`src/rtl/m_serial_tx.sv`:
```
// Parallel-to-serial transmitter: accepts a D_N-bit word on a valid/ready
// handshake and sends it LSB first, followed by one even-parity bit.
module m_serial_tx #(
  parameter int D_N = 32
) (
  input  logic           w_clk,
  input  logic           w_rst_n,
  input  logic [D_N-1:0] w_din,
  input  logic           w_valid,
  output logic           w_ready,
  output logic           w_sout,
  output logic           w_sframe,
  output logic           w_spar
);

  localparam int             CW   = $clog2(D_N) + 1;
  localparam logic [CW-1:0]  LAST = CW'(D_N - 1);

  typedef enum logic [1:0] {
    S_IDLE,
    S_DATA,
    S_PAR
  } state_e;

  state_e          state_q, state_d;
  logic [D_N-1:0]  r_sh_q, r_sh_d;
  logic            r_par_q, r_par_d;
  logic [CW-1:0]   cnt_q, cnt_d;
  logic            sout_q, sout_d;
  logic            sframe_q, sframe_d;
  logic            spar_q, spar_d;
  logic            accept;

  // Ready depends on state alone, so the producer never sees a loop through valid.
  assign w_ready = (state_q != S_DATA);
  assign accept  = w_valid && w_ready;

  always_comb begin
    // NOTE: every variable gets a default first so no path leaves it unassigned,
    // which would otherwise infer a latch.
    state_d = state_q;
    r_sh_d  = r_sh_q;
    r_par_d = r_par_q;
    cnt_d   = cnt_q;

    unique case (state_q)
      S_IDLE, S_PAR: begin
        if (accept) begin
          state_d = S_DATA;
          r_sh_d  = w_din;
          r_par_d = ^w_din;
          cnt_d   = '0;
        end else begin
          state_d = S_IDLE;
        end
      end
      S_DATA: begin
        r_sh_d = r_sh_q >> 1;
        cnt_d  = cnt_q + CW'(1);
        if (cnt_q == LAST) begin
          state_d = S_PAR;
        end
      end
      default: state_d = S_IDLE;
    endcase

    // Serial outputs are computed from the next state and registered, so the
    // pins are pure flop outputs and bit 0 appears the cycle after accept.
    sframe_d = (state_d == S_DATA);
    spar_d   = (state_d == S_PAR);
    if (sframe_d) begin
      sout_d = r_sh_d[0];
    end else if (spar_d) begin
      sout_d = r_par_d;
    end else begin
      sout_d = 1'b0;
    end
  end

  // NOTE: sequential state uses non-blocking assignments so every flop samples
  // the pre-edge values regardless of statement order.
  always_ff @(posedge w_clk or negedge w_rst_n) begin
    if (!w_rst_n) begin
      state_q  <= S_IDLE;
      r_sh_q   <= '0;
      r_par_q  <= 1'b0;
      cnt_q    <= '0;
      sout_q   <= 1'b0;
      sframe_q <= 1'b0;
      spar_q   <= 1'b0;
    end else begin
      state_q  <= state_d;
      r_sh_q   <= r_sh_d;
      r_par_q  <= r_par_d;
      cnt_q    <= cnt_d;
      sout_q   <= sout_d;
      sframe_q <= sframe_d;
      spar_q   <= spar_d;
    end
  end

  assign w_sout   = sout_q;
  assign w_sframe = sframe_q;
  assign w_spar   = spar_q;

endmodule

```
`config.mk`:
```
export PLATFORM = asap7
export DESIGN_NAME = m_serial_tx
export DESIGN_NICKNAME = d
export VERILOG_FILES = /design/src/rtl/m_serial_tx.sv
export SDC_FILE = /design/constraint.sdc
export NUM_CORES = 1
export LEC_CHECK = 0
export ABC_CLOCK_PERIOD_IN_PS = 270
export BUFFER_PORTS_ARGS = -buffer_cell BUFx4_ASAP7_75t_R
export CAP_MARGIN = 40
export CORE_ASPECT_RATIO = 2
export CORE_UTILIZATION = 51
export CORNER = TC
export DETAILED_ROUTE_END_ITERATION = 6
export PLACE_DENSITY = 0.77
export SLEW_MARGIN = 20
export SYNTH_ARGS = -nofsm -noshare
export SYNTH_HDL_FRONTEND = slang
export SYNTH_SLANG_ARGS = --single-unit
```
`constraint.sdc`:
```
# times in ps, capacitances in fF
create_clock -name w_clk -period 270 [get_ports w_clk]
set_clock_uncertainty 10 [all_clocks]
set_input_delay 27 -clock w_clk [delete_from_list [all_inputs] [get_ports w_clk]]
set_output_delay 27 -clock w_clk [all_outputs]
set_load 0.5 [all_outputs]
```
==> impl_metrics.toml, run 1 <==
[finish]
fraction_of_final_layout_cells_sized_beyond_drive_strength_1_pct = 33.87
multi_input_comb_area_um2 = 14.32
filler_cell_count_in_the_final_layout = 340
finish.net_count = 344
postLayoutCoreUtil_pct = 68.06
antennaDiodeCount = 0
final_common_cell = "BUFx4_ASAP7_75t_R"
regArea_um2 = 15.54
layout_common_cells = "BUFx4_ASAP7_75t_R (43), DFFASRHQNx1_ASAP7_75t_R (41), TIEHIx1_ASAP7_75t_R (41)"
area_delta_synth_final_pct = 29.32

[sta]
rsz0062_at_grt = "no"
period_minus_slack_ps = 259.2
measured_slew_at_the_worst_slew_check_pin_ps = 187.0
max_freq_mhz = 3858
setup_total_negative_slack_ps = 0
hold_viol_final = 0
finalCritPeriodShare_pct = 96.01
timing.final.setup_violations = 0
slew-limit-headroom_pct = 41.55
report.final.slew_viol_count = 0

[detailed_routing]
drt_pass1_iterations = 4
postRouteWirelength_um = 604
topRoutingLayerUsed = "M5"
avgViaCountPerCell = 5.847
vias = 2292
detail-route-antenna-nets = 0
wirelength_m2_um = 186
routed-wl-m4_um = 46
detailed_route_iter0_violations = 91
detail_route.drc_violations = 0
detailroute.wirelength.m3_um = 340
detail_route.wl_per_cell_um = 1.541

[power_and_ir_drop]
power.total_mw = 0.8509
internal_power_mw = 0.5777
switching_share_pct = 32.10
power.share.sequential_pct = 37.4
combPwrFrac_pct = 47.7
power.static_leakage_nw = 27.72
power.share.clock_pct = 14.9
switchingPower_mw = 0.2731
power_density_nw_per_um2 = 20110
worst_ir_drop_vdd_mv = 12.39

[yosys]
syn_area_um2 = 32.72
synthesis.area_per_instance_um2 = 0.1494
synth_cell_types = 23
yosys_warnings = 1
ys_seq_area_share_pct = 47.50
post_syn_instances = 219
ffs_latches_synth = 41

[die]
initial_util_pct = 52.63
overall_die_area_um2 = 102.1
floorplan_die_width_um = 7.663
rows = 41
die_y_um = 13.33
design.core.area_um2 = 62.17
num_io_pins = 39

[place]
io_buffer_count = 38
gp_congestion = 0.5177
hpwlAfterDp_um = 434.4

[global_route]
grtUsageTotal_pct = 7.825
first_global_vias = 2339
global_route_wire_length_before_repair_um = 1023
gr-total-overflow = 0
grt_max_degree = 42

[cts]
cts_made_buffers = 5
cts_tree = "done"
clock_latency_ps = 58
cts.repair_timing.setup_buffer_count = 0
cts.sinks = 41
cts-root-buf = "BUFx4_ASAP7_75t_R"
htree_num_levels = 2
clk_pin_slew_ps = 26
cts_buffer_depth = 2

[worst_setup_path]
critPathCaptureType = "flip-flop"
cp_data_required_time_ps = 304
worst_setup_path_start_kind = "flip-flop"
number_of_cells_on_the_worst_reg_to_reg_path = 6
timing_endpoint_of_the_critical_path = "w_sout"
path_max_fanout = 6
reg2reg_setup_slack_ps = 11
regToRegStartpoint = "cnt_q[0]"
worstReg2RegEnd = "w_sout"
category_of_the_critical_setup_timing_path = "reg -> reg"
setup.worst_path.start = "cnt_q[0]"
crit_path_dat_ps = 293

[run_status]
outcome = "finished clean"

[min_path]
timing.hold.worst.start = "w_din[27]"
min_path_type = "in -> reg"

[job]
max_cap_viol = 0
area by class of cell:
class | count | area share, %
Inverter | 41 | 4.411
Tap cell | 82 | 5.651
Clock inverter | 1 | 0.2068
Clock buffer | 7 | 2.171
Sequential cell | 41 | 36.73
Multi-Input combinational cell | 123 | 33.84
Tie cell | 41 | 4.238
Timing Repair Buffer | 56 | 12.75
power by group through the flow:
| stage | clock, mW | combinational (mW) | sequential (mW) |
|---|---|---|---|
| 2_1_floorplan | 0 | 0.327 | 0.326 |
| 3_3_place_gp | 0 | 0.396 | 0.322 |
| 3_5_place_dp | 0 | 0.401 | 0.324 |
| 4_1_cts | 0.128 | 0.404 | 0.319 |
| 5_1_grt | 0.134 | 0.427 | 0.323 |
| 6_report | 0.127 | 0.406 | 0.318 |
what timing repair did:
item                                   4_1_cts  5_1_grt
endpoints found under the hold margin       43        6
gates resized for setup                      0        1
setup endpoints to repair                    0        1
hold buffers                                 4        6
worst min-delay path by stage:
| stage | end | slack (ps) | cells after the start |
|---|---|---|---|
| 6_report | r_sh_q[27] | 2 | 3 |
| 5_1_grt | r_sh_q[27] | 0.1 | 3 |
| 4_1_cts | r_sh_q[26] | 1 | 3 |
| 3_5_place_dp | r_sh_q[17] | 41 | 1 |
| 3_3_place_gp | r_sh_q[18] | 40 | 1 |
| 2_1_floorplan | cnt_q[0] | -4 | 0 |
sequential cells by signal (all words and copies together) (netlist names):
name and cells:
w_spar 1, w_sout 1, r_sh_q 31, state_q 1, r_par_q 1, cnt_q 6
stage by stage:
step / setup slack, ps / hold WS, ps / instances / area (µm²)
finish: 10.77 / 1.624 / 392 / 42.31
global placement: 18.34 / 40.34 / 374 / 40.55
CTS: 6.513 / 1.169 / 386 / 41.84
detailed placement: 14.22 / 40.51 / 374 / 40.55
floorplan: 3.187 / -4.163 / 259 / 34.47
global route: 1.812 / 0.1036 / 392 / 42.31
logic make-up (layout without fill, tap and decap cells):
family	count (synthesis)	in the layout	synth area share, %
AO/OA/AOI/OAI	74	74	23.40
XOR/XNOR	31	31	15.33
buffers and inverters	54	105	8.601
flip-flops	41	41	47.50
other	1	41	0.1337
AND/OR/NAND/NOR	18	18	5.036
cells in the mapped netlist:
| library cell | count | area (µm²) |
|---|---|---|
| AND2x2_ASAP7_75t_R | 3 | 0.2624 |
| AND2x4_ASAP7_75t_R | 1 | 0.1458 |
| AND3x1_ASAP7_75t_R | 1 | 0.08748 |
| AO21x1_ASAP7_75t_R | 32 | 2.799 |
| AO221x1_ASAP7_75t_R | 1 | 0.1458 |
| AO32x1_ASAP7_75t_R | 32 | 3.732 |
| AOI21x1_ASAP7_75t_R | 2 | 0.2333 |
| BUFx2_ASAP7_75t_R | 13 | 0.9477 |
| DFFASRHQNx1_ASAP7_75t_R | 41 | 15.54 |
| INVx1_ASAP7_75t_R | 38 | 1.662 |
| INVx2_ASAP7_75t_R | 1 | 0.05832 |
| INVx3_ASAP7_75t_R | 2 | 0.1458 |
| NAND2x1_ASAP7_75t_R | 3 | 0.2624 |
| NOR2x1_ASAP7_75t_R | 2 | 0.1750 |
| OA21x2_ASAP7_75t_R | 5 | 0.5103 |
| OAI21x1_ASAP7_75t_R | 2 | 0.2333 |
| OR2x2_ASAP7_75t_R | 1 | 0.08748 |
| OR3x1_ASAP7_75t_R | 6 | 0.5249 |
| OR4x1_ASAP7_75t_R | 1 | 0.1021 |
| TIEHIx1_ASAP7_75t_R | 1 | 0.04374 |
| XNOR2x1_ASAP7_75t_R | 3 | 0.5249 |
| XNOR2x2_ASAP7_75t_R | 25 | 4.010 |
| XOR2x2_ASAP7_75t_R | 3 | 0.4811 |
metal layers:
metal,global-route usage [%],vias to the layer above
M1,-,883
M4,2.481,30
M2,14.29,1261
M3,17.59,118
M5,3.509,0
M6,0,0
M7,0,-
critical path: stages, from the launching register on:
cell and delay, ps:
DFFASRHQNx1_ASAP7_75t_R 64, OR3x1_ASAP7_75t_R 37, OR2x2_ASAP7_75t_R 33, OR4x1_ASAP7_75t_R 45, INVx3_ASAP7_75t_R 13, AO221x1_ASAP7_75t_R 21, OA21x2_ASAP7_75t_R 22
No activity file was read; power rests on OpenSTA's default activity.
==> inputs of run 2 (changes only) <==
--- a/config.mk
+++ b/config.mk
@@ -9,6 +9,7 @@
 export BUFFER_PORTS_ARGS = -buffer_cell BUFx4_ASAP7_75t_R
 export CAP_MARGIN = 40
 export CORE_ASPECT_RATIO = 2
+export CORE_MARGIN = 3
 export CORE_UTILIZATION = 51
 export CORNER = TC
 export DETAILED_ROUTE_END_ITERATION = 6
==> impl_metrics.toml, run 2 (same netlist as run 1, synthesis figures left out) <==
[place]
io_buffer_count = 38
hpwlAfterDp_um = 524
placement.setup.worst_slack_ps = 20.11
placedInstanceArea_um2 = 40.63
gp_congestion = 0.4911

[sta]
report.final.slew_viol_count = 0
hold_viol_final = 0
period_minus_slack_ps = 256.1
finalCritPeriodShare_pct = 94.85
post-route-worst-setup-slack_ps = 13.91
timing.final.setup_violations = 0
measured_slew_at_the_worst_slew_check_pin_ps = 190.7
rsz0062_at_grt = "no"
slew-limit-headroom_pct = 40.39
setup_total_negative_slack_ps = 0
max_freq_mhz = 3905

[cts]
cts-root-buf = "BUFx4_ASAP7_75t_R"
clock_latency_ps = 58
cts_tree = "done"
clk_pin_slew_ps = 25
htree_num_levels = 2
cts.sinks = 41
cts_buffer_depth = 2
cts_made_buffers = 5

[finish]
design_area_um2 = 41.79
layout_common_cells = "BUFx4_ASAP7_75t_R (43), DFFASRHQNx1_ASAP7_75t_R (41), TIEHIx1_ASAP7_75t_R (41)"
area_delta_synth_final_pct = 27.72
antennaDiodeCount = 0
filler_cell_count_in_the_final_layout = 340
final_common_cell = "BUFx4_ASAP7_75t_R"
finish.net_count = 339
largest_registers = "r_sh_q (31), cnt_q (6)"
fraction_of_final_layout_cells_sized_beyond_drive_strength_1_pct = 32.79
largest_register = "r_sh_q"
largest_register_ffs = 31

[worst_setup_path]
number_of_cells_on_the_worst_reg_to_reg_path = 6
cp_cell_sequence = "INVx2, BUFx4f, BUFx4"
worst_setup_path_start_kind = "flip-flop"
path_max_fanout = 32
reg2reg_setup_slack_ps = 18
crit_path_dat_ps = 219
worstReg2RegEnd = "w_sout"
cp_data_required_time_ps = 233
worstPathBufferInverterCount = 3
critPathCaptureType = "output pin"
critPathMaxStageDelay_ps = 68
cp.depth = 3
category_of_the_critical_setup_timing_path = "reg -> out"
regToRegStartpoint = "cnt_q[1]"
timing.critical_path.max_delay_family = "buffers and inverters"
max_stage_delay_cell_worst_path = "DFFASRHQNx1_ASAP7_75t_R"

[detailed_routing]
detail_route.drc_violations = 0
detailed_route_iter0_violations = 69
postRouteWirelength_um = 695
drt_pass1_iterations = 4
detail-route-antenna-nets = 0
vias = 2326
avgViaCountPerCell = 6.010
detail_route.wl_per_cell_um = 1.796

[global_route]
first_global_vias = 2283
global_route_wire_length_before_repair_um = 1090
gr-total-overflow = 0
global_route.usage.m3_pct = 8.307
gr-usage-m2_pct = 7.232
grt_max_degree = 42
grtUsageTotal_pct = 4.179
gr-max-usage-layer = "M3"
m4_usage_pct = 1.749

[die]
die_y_um = 17.33
floorplan_die_width_um = 11.66
initial_util_pct = 52.63
rows = 41
num_io_pins = 39
design.core.area_um2 = 62.17
overall_die_area_um2 = 202.1

[min_path]
min_path_type = "in -> reg"
worst_hold_path.endpoint = "r_sh_q[1]"
hold_path_depth = 3
timing.hold.worst.start = "w_din[1]"

[job]
max_cap_viol = 0

[power_and_ir_drop]
worst_ir_drop_vdd_mv = 9.895
power.static_leakage_nw = 27.16
power_density_nw_per_um2 = 20020

[run_status]
outcome = "finished clean"
-- run 2: where the power goes --
| part | total, mW | switching, mW | internal [mW] |
|---|---|---|---|
| Sequential | 0.319 | 0.0320 | 0.287 |
| Combinational | 0.407 | 0.182 | 0.225 |
| Clock | 0.111 | 0.0595 | 0.0510 |
| Total | 0.837 | 0.274 | 0.563 |
-- run 2: routing by layer --
| metal | vias to the layer above | routed length, µm |
|---|---|---|
| M6 | 0 | 0 |
| M1 | 875 | - |
| M2 | 1267 | 205 |
| M7 | - | 0 |
| M4 | 35 | 65 |
| M3 | 149 | 350 |
| M5 | 0 | 74 |
-- run 2: worst max-delay path by stage --
stage	start	endpoint	slack, ps
after floorplan	cnt_q[0]	w_sout	3
after global placement	w_din[31]	r_par_q	19
after detailed placement	w_din[31]	r_par_q	20
after CTS	state_q[0]	w_sframe	6
after global routing	state_q[0]	w_sframe	7
final	state_q[0]	w_sframe	14
-- run 2: worst register-to-register path: stages (launching register included) --
cell	delay [ps]
DFFASRHQNx1_ASAP7_75t_R	66
OR3x1_ASAP7_75t_R	38
OR2x2_ASAP7_75t_R	27
OR4x1_ASAP7_75t_R	42
INVx3_ASAP7_75t_R	13
AO221x1_ASAP7_75t_R	21
OA21x2_ASAP7_75t_R	22
-- run 2: per-stage QoR --
| step | std cells | hold WS [ps] | util (%) | power (mW) |
|---|---|---|---|---|
| after floorplan | 259 | -4.163 | - | 0.6538 |
| after global placement | 375 | 40.12 | 65.36 | 0.7234 |
| after detailed placement | 375 | 39.48 | 65.36 | 0.7284 |
| after CTS | 387 | 0.7367 | 67.17 | 0.8384 |
| after global routing | 387 | 0.3209 | 67.21 | 0.8660 |
| final | 387 | 1.172 | 67.21 | 0.8366 |
-- run 2: layout make-up --
| cell class | count | area [µm²] | share of cell area (%) |
|---|---|---|---|
| flip-flops and latches | 41 | 15.54 | 37.19 |
| multi-input cells | 123 | 14.32 | 34.26 |
| repair buffers | 51 | 5.045 | 12.07 |
| well taps | 82 | 2.391 | 5.722 |
| inverters | 41 | 1.866 | 4.466 |
| tie cells | 41 | 1.793 | 4.292 |
| clock buffers | 7 | 0.7582 | 1.814 |
| clock inverters | 1 | 0.07290 | 0.1745 |
-- run 2: what timing repair did --
action                                  4_1_cts  5_1_grt
setup buffers                                 0        0
hold buffers                                  4        0
gates resized for setup                       0        1
endpoints found under the hold margin        43        0
endpoints found under the setup margin        0        1
==> inputs of run 3 (changes only) <==
--- a/config.mk
+++ b/config.mk
@@ -13,8 +13,11 @@
 export CORE_UTILIZATION = 51
 export CORNER = TC
 export DETAILED_ROUTE_END_ITERATION = 6
+export HOLD_SLACK_MARGIN = 6.0
 export PLACE_DENSITY = 0.77
+export RECOVER_POWER = 50
 export SLEW_MARGIN = 20
 export SYNTH_ARGS = -nofsm -noshare
 export SYNTH_HDL_FRONTEND = slang
 export SYNTH_SLANG_ARGS = --single-unit
+export TNS_END_PERCENT = 1
==> impl_metrics.toml, run 3 (same netlist as run 1, synthesis figures left out) <==
[run_status]
outcome = "finished clean"

[min_path]
min_path_type = "in -> reg"
hold_path_depth = 3

[worst_setup_path]
crit_path_dat_ps = 219
worstReg2RegEnd = "w_sout"
cp_data_required_time_ps = 233
reg2reg_setup_slack_ps = 18
category_of_the_critical_setup_timing_path = "reg -> out"
path_max_fanout = 32
setup.worst_path.start = "state_q[0]"
regToRegStartpoint = "state_q[0]"
number_of_cells_on_the_worst_reg_to_reg_path = 7
timing_endpoint_of_the_critical_path = "w_sframe"
worst_setup_path_start_kind = "flip-flop"
critPathCaptureType = "output pin"

[power_and_ir_drop]
power.share.sequential_pct = 37.7
switchingPower_mw = 0.2759
internal_power_mw = 0.5685
worst_ir_drop_vdd_mv = 9.955
combPwrFrac_pct = 49.2
power.static_leakage_nw = 29.28
switching_share_pct = 32.68
power.share.clock_pct = 13.1
power_density_nw_per_um2 = 19170

[cts]
cts_made_buffers = 5
cts.sinks = 41
clk_pin_slew_ps = 25
cts-root-buf = "BUFx4_ASAP7_75t_R"
cts_tree = "done"
cts.repair_timing.setup_buffer_count = 0
clock_latency_ps = 58
htree_num_levels = 2
cts_buffer_depth = 2

[detailed_routing]
avgViaCountPerCell = 5.902
postRouteWirelength_um = 725
detail_route.wl_per_cell_um = 1.734
vias = 2467
routed-wl-m4_um = 66
detailroute.wirelength.m3_um = 381
drt_pass1_iterations = 4
wirelength_m2_um = 214
detailed_route_iter0_violations = 90
detail-route-antenna-nets = 0
detail_route.drc_violations = 0

[global_route]
gr-total-overflow = 0
grtUsageTotal_pct = 4.363
global_route_wire_length_before_repair_um = 1143
grt_max_degree = 42
first_global_vias = 2446

[finish]
largest_register_ffs = 31
largest_registers = "r_sh_q (31), cnt_q (6)"
finish.net_count = 370
fraction_of_final_layout_cells_sized_beyond_drive_strength_1_pct = 38.99
final_common_cell = "BUFx4_ASAP7_75t_R"
largest_register = "r_sh_q"
layout_common_cells = "BUFx4_ASAP7_75t_R (43), DFFASRHQNx1_ASAP7_75t_R (41), TIEHIx1_ASAP7_75t_R (41)"
antennaDiodeCount = 0
postLayoutCoreUtil_pct = 70.85
area_delta_synth_final_pct = 34.62

[sta]
finalCritPeriodShare_pct = 94.65
post-route-worst-setup-slack_ps = 14.45
hold_viol_final = 0
measured_slew_at_the_worst_slew_check_pin_ps = 181.9
max_freq_mhz = 3913
slew-limit-headroom_pct = 43.15
period_minus_slack_ps = 255.5
timing.final.setup_violations = 0
setup_total_negative_slack_ps = 0
report.final.slew_viol_count = 0
rsz0062_at_grt = "no"

[die]
rows = 41
die_y_um = 17.33
overall_die_area_um2 = 202.1
floorplan_die_width_um = 11.66
initial_util_pct = 52.63
num_io_pins = 39
design.core.area_um2 = 62.17

[place]
hpwlAfterDp_um = 524
placement.setup.worst_slack_ps = 20.11
io_buffer_count = 38
gp_congestion = 0.4911

[job]
max_cap_viol = 0
## run 3: through the flow
stage | std cells | hold WS (ps) | power, mW | area [µm²]
2_1_floorplan | 259 | -4.163 | 0.6538 | 34.47
3_3_place_gp | 375 | 40.12 | 0.7234 | 40.63
3_5_place_dp | 375 | 39.48 | 0.7284 | 40.63
4_1_cts | 418 | 6.946 | 0.8461 | 44.02
5_1_grt | 418 | 6.939 | 0.8740 | 44.05
6_report | 418 | 7.873 | 0.8445 | 44.05
## run 3: worst max-delay path: stages (launching register included)
cell and delay [ps]:
DFFASRHQNx1_ASAP7_75t_R 68, INVx2_ASAP7_75t_R 16, BUFx4f_ASAP7_75t_R 37, BUFx4_ASAP7_75t_R 36
## run 3: worst min path at each step
stage	from	to	slack [ps]
global route	w_din[15]	r_sh_q[15]	7
CTS	w_din[31]	r_sh_q[31]	7
floorplan	w_rst_n	cnt_q[0]	-4
detailed placement	w_rst_n	cnt_q[5]	39
global placement	w_rst_n	cnt_q[5]	40
finish	w_din[15]	r_sh_q[15]	8
## run 3: final cells by class
| class | instances | area [µm²] |
|---|---|---|
| Clock buffer | 7 | 0.7582 |
| Clock inverter | 1 | 0.07290 |
| Fill cell | 325 | 18.12 |
| Inverter | 41 | 1.866 |
| Multi-Input combinational cell | 123 | 14.32 |
| Sequential cell | 41 | 15.54 |
| Tap cell | 82 | 2.391 |
| Tie cell | 41 | 1.793 |
| Timing Repair Buffer | 82 | 7.305 |
## run 3: timing repair
item,CTS,global route
hold buffers,35,0
gates resized for setup,0,1
setup endpoints to repair,0,1
endpoints found under the hold margin,73,0
## run 3: power by group through the flow
stage	Combinational [mW]	Sequential [mW]	Clock [mW]
after floorplan	0.327	0.326	0
after global placement	0.400	0.323	0
after detailed placement	0.404	0.324	0
after CTS	0.415	0.319	0.111
after global routing	0.436	0.323	0.116
final	0.415	0.319	0.110
## run 3: routing by layer
metal	global-route usage (%)	vias up
M3	9.206	146
M6	0	2
M1	-	937
M2	7.439	1347
M4	1.768	33
M5	2.855	2
M7	0	-
